### config.mk
export PLATFORM = asap7
export DESIGN_NAME = minmax_tracker
export DESIGN_NICKNAME = d
export VERILOG_FILES = /design/src/rtl/minmax_pkg.sv /design/src/rtl/minmax_tracker_mag_compare.sv /design/src/rtl/minmax_tracker.sv
export SDC_FILE = /design/constraint.sdc
export NUM_CORES = 1
export LEC_CHECK = 0
export BUFFER_PORTS_ARGS = -buffer_cell BUFx3_ASAP7_75t_R
export CAP_MARGIN = 30
export CORE_MARGIN = 1
export CORE_UTILIZATION = 50
export CORNER = TC
export CTS_BUF_LIST = BUFx8_ASAP7_75t_R
export CTS_CLUSTER_SIZE = 16
export DETAILED_ROUTE_END_ITERATION = 8
export PLACE_DENSITY = 0.86
export SYNTH_ARGS = -nofsm -noshare
export SYNTH_HDL_FRONTEND = slang
export SYNTH_SLANG_ARGS = --single-unit
### constraint.sdc
# times in ps, capacitances in fF
create_clock -name clk -period 275 [get_ports clk]
set_input_delay 0 -clock clk [delete_from_list [all_inputs] [get_ports clk]]
set_output_delay 0 -clock clk [all_outputs]
set_load 1 [all_outputs]
### src/rtl/minmax_pkg.sv
// Shared types and default sizes for the minmax_tracker frame statistics stage.
package minmax_pkg;

  localparam int DEF_WIDTH = 4;
  localparam int DEF_CNT_W = 8;

  typedef enum logic [1:0] {
    IDLE,
    ACCUM,
    DONE
  } state_t;

  typedef struct packed {
    logic [DEF_WIDTH-1:0] maxv;
    logic [DEF_WIDTH-1:0] minv;
    logic [DEF_CNT_W-1:0] cnt;
    logic [DEF_CNT_W-1:0] max_idx;
    logic [DEF_CNT_W-1:0] min_idx;
  } result_t;

endpackage

### src/rtl/minmax_tracker_mag_compare.sv
// Unsigned WIDTH-bit magnitude comparator producing greater/equal/less flags.
module mag_compare
  import minmax_pkg::*;
#(
  parameter int WIDTH = DEF_WIDTH
) (
  input  logic [WIDTH-1:0] a,
  input  logic [WIDTH-1:0] b,
  output logic             agb,
  output logic             aeb,
  output logic             alb
);

  assign agb = (a > b);
  assign aeb = (a == b);
  assign alb = (a < b);

endmodule

### src/rtl/minmax_tracker.sv
// Per-frame running max/min/count over a valid/ready sample stream, one record per frame.
// Define TRACK_INDEX_EN to add first-occurrence max/min index outputs.
module minmax_tracker
  import minmax_pkg::*;
#(
  parameter int WIDTH = DEF_WIDTH,
  parameter int CNT_W = DEF_CNT_W
) (
  input  logic             clk,
  input  logic             rst,
  input  logic             in_valid,
  output logic             in_ready,
  input  logic [WIDTH-1:0] in_data,
  input  logic             in_last,
  output logic             out_valid,
  input  logic             out_ready,
  output logic [WIDTH-1:0] out_max,
  output logic [WIDTH-1:0] out_min,
`ifdef TRACK_INDEX_EN
  output logic [CNT_W-1:0] out_max_idx,
  output logic [CNT_W-1:0] out_min_idx,
`endif
  output logic [CNT_W-1:0] out_cnt
);

  localparam logic [CNT_W-1:0] CNT_MAX = {CNT_W{1'b1}};

  state_t           state;
  logic [WIDTH-1:0] max_q;
  logic [WIDTH-1:0] min_q;
  logic [CNT_W-1:0] cnt_q;
  logic [CNT_W-1:0] cnt_inc;
  logic             accept;
  logic             gt_max, eq_max, lt_max;
  logic             gt_min, eq_min, lt_min;
  logic             take_max, take_min;

  assign in_ready = (state != DONE) && !rst;
  assign accept   = in_valid && in_ready;
  assign cnt_inc  = (cnt_q == CNT_MAX) ? cnt_q : cnt_q + 1'b1;

  mag_compare #(.WIDTH(WIDTH)) u_cmp_max (
    .a   (in_data),
    .b   (max_q),
    .agb (gt_max),
    .aeb (eq_max),
    .alb (lt_max)
  );

  mag_compare #(.WIDTH(WIDTH)) u_cmp_min (
    .a   (in_data),
    .b   (min_q),
    .agb (gt_min),
    .aeb (eq_min),
    .alb (lt_min)
  );

  // Ties keep the earlier sample, so only a strict win replaces the extreme.
  always_comb begin
    take_max = 1'b0;
    take_min = 1'b0;
    case (1'b1)
      gt_max:         take_max = 1'b1;
      eq_max, lt_max: take_max = 1'b0;
      default:        take_max = 1'b0;
    endcase
    case (1'b1)
      lt_min:         take_min = 1'b1;
      eq_min, gt_min: take_min = 1'b0;
      default:        take_min = 1'b0;
    endcase
  end

  always_ff @(posedge clk) begin
    if (rst) begin
      state     <= IDLE;
      out_valid <= 1'b0;
      max_q     <= '0;
      min_q     <= '0;
      cnt_q     <= '0;
    end else begin
      case (state)
        IDLE: begin
          if (accept) begin
            max_q     <= in_data;
            min_q     <= in_data;
            cnt_q     <= CNT_W'(1);
            state     <= in_last ? DONE : ACCUM;
            out_valid <= in_last;
          end
        end
        ACCUM: begin
          if (accept) begin
            if (take_max) max_q <= in_data;
            if (take_min) min_q <= in_data;
            cnt_q <= cnt_inc;
            if (in_last) begin
              state     <= DONE;
              out_valid <= 1'b1;
            end
          end
        end
        DONE: begin
          if (out_ready) begin
            state     <= IDLE;
            out_valid <= 1'b0;
          end
        end
        default: begin
          state     <= IDLE;
          out_valid <= 1'b0;
        end
      endcase
    end
  end

  assign out_max = max_q;
  assign out_min = min_q;
  assign out_cnt = cnt_q;

`ifdef TRACK_INDEX_EN
  logic [CNT_W-1:0] max_idx_q;
  logic [CNT_W-1:0] min_idx_q;

  // The pre-increment count is the 0-based position of the sample being accepted.
  always_ff @(posedge clk) begin
    if (rst) begin
      max_idx_q <= '0;
      min_idx_q <= '0;
    end else if (accept) begin
      if (state == IDLE) begin
        max_idx_q <= '0;
        min_idx_q <= '0;
      end else begin
        if (take_max) max_idx_q <= cnt_q;
        if (take_min) min_idx_q <= cnt_q;
      end
    end
  end

  assign out_max_idx = max_idx_q;
  assign out_min_idx = min_idx_q;
`endif

endmodule

==> run metrics <==
status=complete, no violations; CTS Buf Count=3; Post-DRT Antenna Nets=0; Seq cells post-synth=18; storage element area=5.249 sq um; Fin Setup TNS=0 ps; multi-input logic area=8.092 sq um; die area=approximately 56 sq um; die width=~7.5 um; library cells used by synthesis=28; WL/cell=about 1.6 um; Nets=173; Area growth, synth to finish=30.74%; dpl cell area=18.11 sq um; max cap viols=0; final count of hold timing violations=0; crit path max fanout=7; worst-path cell chain=OR4x2 > OR4x1 > AND2x4 > AO221x1 > INVx2; Initial Util=0.5395; number of global-route vias before repair=1224; drt pass-1 iters=3; pre-CTS WS=between 20 and 30 ps; Synth Warn #=1; M2 WL=roughly 110 um; flop2flop setup slack=between 20 and 30 ps; clk_skew=roughly 1.2 ps; Syn Nets=approximately 130; # Post-CTS Setup Buffers=0; M4 routed WL=just over 30 um; die height=around 7.5 um; GRT Util Overall=0.06961; final max-slew violation count=0; Core Region=~28 sq um; largest net degree at the start of global routing=11; Finished Cell Area=approximately 20 sq um; most common cell in the netlist=INVx1; Async SR Flop Fraction=0; Critical Path Source Type=flip-flop; GPL Wtd Cong=0.4776; RSZ-0062 raised after global routing=false; R2R depth=5; CTS H-tree lvls=1; Worst-path clk slew=approximately 15 ps; Tightest Pin Transition=70.81 ps; share of layout cells above drive strength 1=0.4417; Buf/Inv on CP=1; M3 routed WL=around 170 um; crit share post-route=0.8939; CTS Sinks=18; Post-synth top cells=INVx1, DFFHQNx1, AO21x1, NAND2x1, OA211x2; top-area cell type share of the netlist area=0.3512; CP top delay family=simple AND/OR/NAND/NOR gates; post-synth design cell area=between 10 and 15 sq um; # DRC=0; clock root buffer master=BUFx8; ANT cells=0; peak supply drop=roughly 0.0057 V; Syn Inst Count=approximately 120; Core Rows=19; top_reg_cell synth=DFFHQNx1; CP required=a little over 300 ps; clock buffer depth=2; Worst Hold Slack=7.105 ps; Min-Delay Path Class=in2reg; filler cell count=~160; CP Class=reg2reg; PnR worst setup slack=between 20 and 30 ps; HPWL Detailed=approximately 230 um; Rel. slew slack=0.7787; area leader, netlist=DFFHQNx1; Pleak=between 15 and 20 nW; CP max stage cell=DFFHQNx1; Pwr Density=between 10000 and 15000 mW/mm^2; synth top area cells=DFFHQNx1, OA211x2, INVx1; Min Clock Period, post-route=approximately 250 ps; Syn Area/Cell=approximately 0.12 sq um; Overflow after GRT=0; first-iteration detailed-routing DRC count=15; vias per inst=around 6.3; routed wire length=approximately 320 um; setup violators final=0; number of cells on the critical path=5; slowest stage delay, CP=63 ps; I/O pin total=27; CP Data Arrival Time=280 ps; global-route wire length before repair=513 um; Clock Latency Late Sink=between 40 and 50 ps; CP endpoint kind=flip-flop; port bufs=26; vias=between 1000 and 1500; Hold Path Depth=4; Seq/Total Area, Yosys=0.3512; Max Fclk=4068 MHz; CTS tree=built; Design Power=198.1 uW
==> worst min-delay path: cells and delay by family <==
family	cells	cell delay, ps
AO/OA/AOI/OAI	1	21
buffers and inverters	3	43
==> cell families after synthesis <==
logic type / count (synthesis) / synth area share
buffers and inverters: 29 / 0.1073
and+or+nand+nor: 35 / 0.2185
DFF: 18 / 0.3512
AOI/OAI and AO/OA: 41 / 0.3141
adders and majority gates: 1 / 0.008780
==> routing by layer <==
| metal | GRT usage | up-vias | part of all wire |
|---|---|---|---|
| M7 | 0 | - | 0 |
| M6 | 0 | 0 | 0 |
| M5 | 0.02882 | 0 | 0.044 |
| M4 | 0.02174 | 17 | 0.097 |
| M3 | 0.1581 | 72 | 0.52 |
| M2 | 0.1274 | 666 | 0.33 |
| M1 | - | 507 | - |
==> final cells by class <==
type                            count  area share
Inverter                           25     0.05746
Sequential cell                    18      0.2687
Tap cell                           38     0.05672
Clock buffer                        4     0.03582
Multi-Input combinational cell     77      0.4142
Timing Repair Buffer               39      0.1672
==> cell usage in the layout, fill, tap and decap left out, drive strengths merged, types with 2 or more instances in the layout <==
cell type / Yosys / routed
BUF: 4 / 43
INV: 25 / 25
DFFHQN: 18 / 18
NAND2: 10 / 10
OA211: 10 / 10
AO21: 10 / 10
OR3: 6 / 6
OA21: 5 / 5
AND3: 4 / 4
AOI21: 4 / 4
OR4: 4 / 4
OAI21: 3 / 3
NOR2: 3 / 3
OR2: 3 / 3
AND2: 3 / 3
AO22: 2 / 2
AOI211: 2 / 2
AO221: 2 / 2
==> state kept, by name, indices dropped and copies added (netlist names) <==
| register | flops |
|---|---|
| state | 2 |
| out_cnt | 8 |
| out_min | 4 |
| out_max | 4 |
==> final timing paths <==
kind | from | end
hold reg to reg | out_cnt[0]$_SDFFE_PP0P_ | out_cnt[0]$_SDFFE_PP0P_
setup reg to reg | out_cnt[0]$_SDFFE_PP0P_ | out_cnt[6]$_SDFFE_PP0P_
hold / removal | rst | out_cnt[7]$_SDFFE_PP0P_
setup / recovery | out_cnt[0]$_SDFFE_PP0P_ | out_cnt[6]$_SDFFE_PP0P_
==> per-stage QoR <==
stage / utilization / std cells
after floorplan: - / 124
after global placement: 0.6537 / 187
after detailed placement: 0.6537 / 187
after CTS: 0.7053 / 201
after global routing: 0.7053 / 201
final: 0.7053 / 201
==> power by group <==
part,internal (mW),leakage [nW],switching (mW)
sequential,0.0825,4.00,0.00490
clock,0.0492,0.955,0.0251
combinational,0.0195,13.4,0.0169
==> repair_timing <==
action | CTS | global route
hold buffers | 10 | 0
gates resized for setup | 0 | 0
endpoints found under the hold margin | 14 | 0
Note: power is estimated with default switching activity, not from simulation.
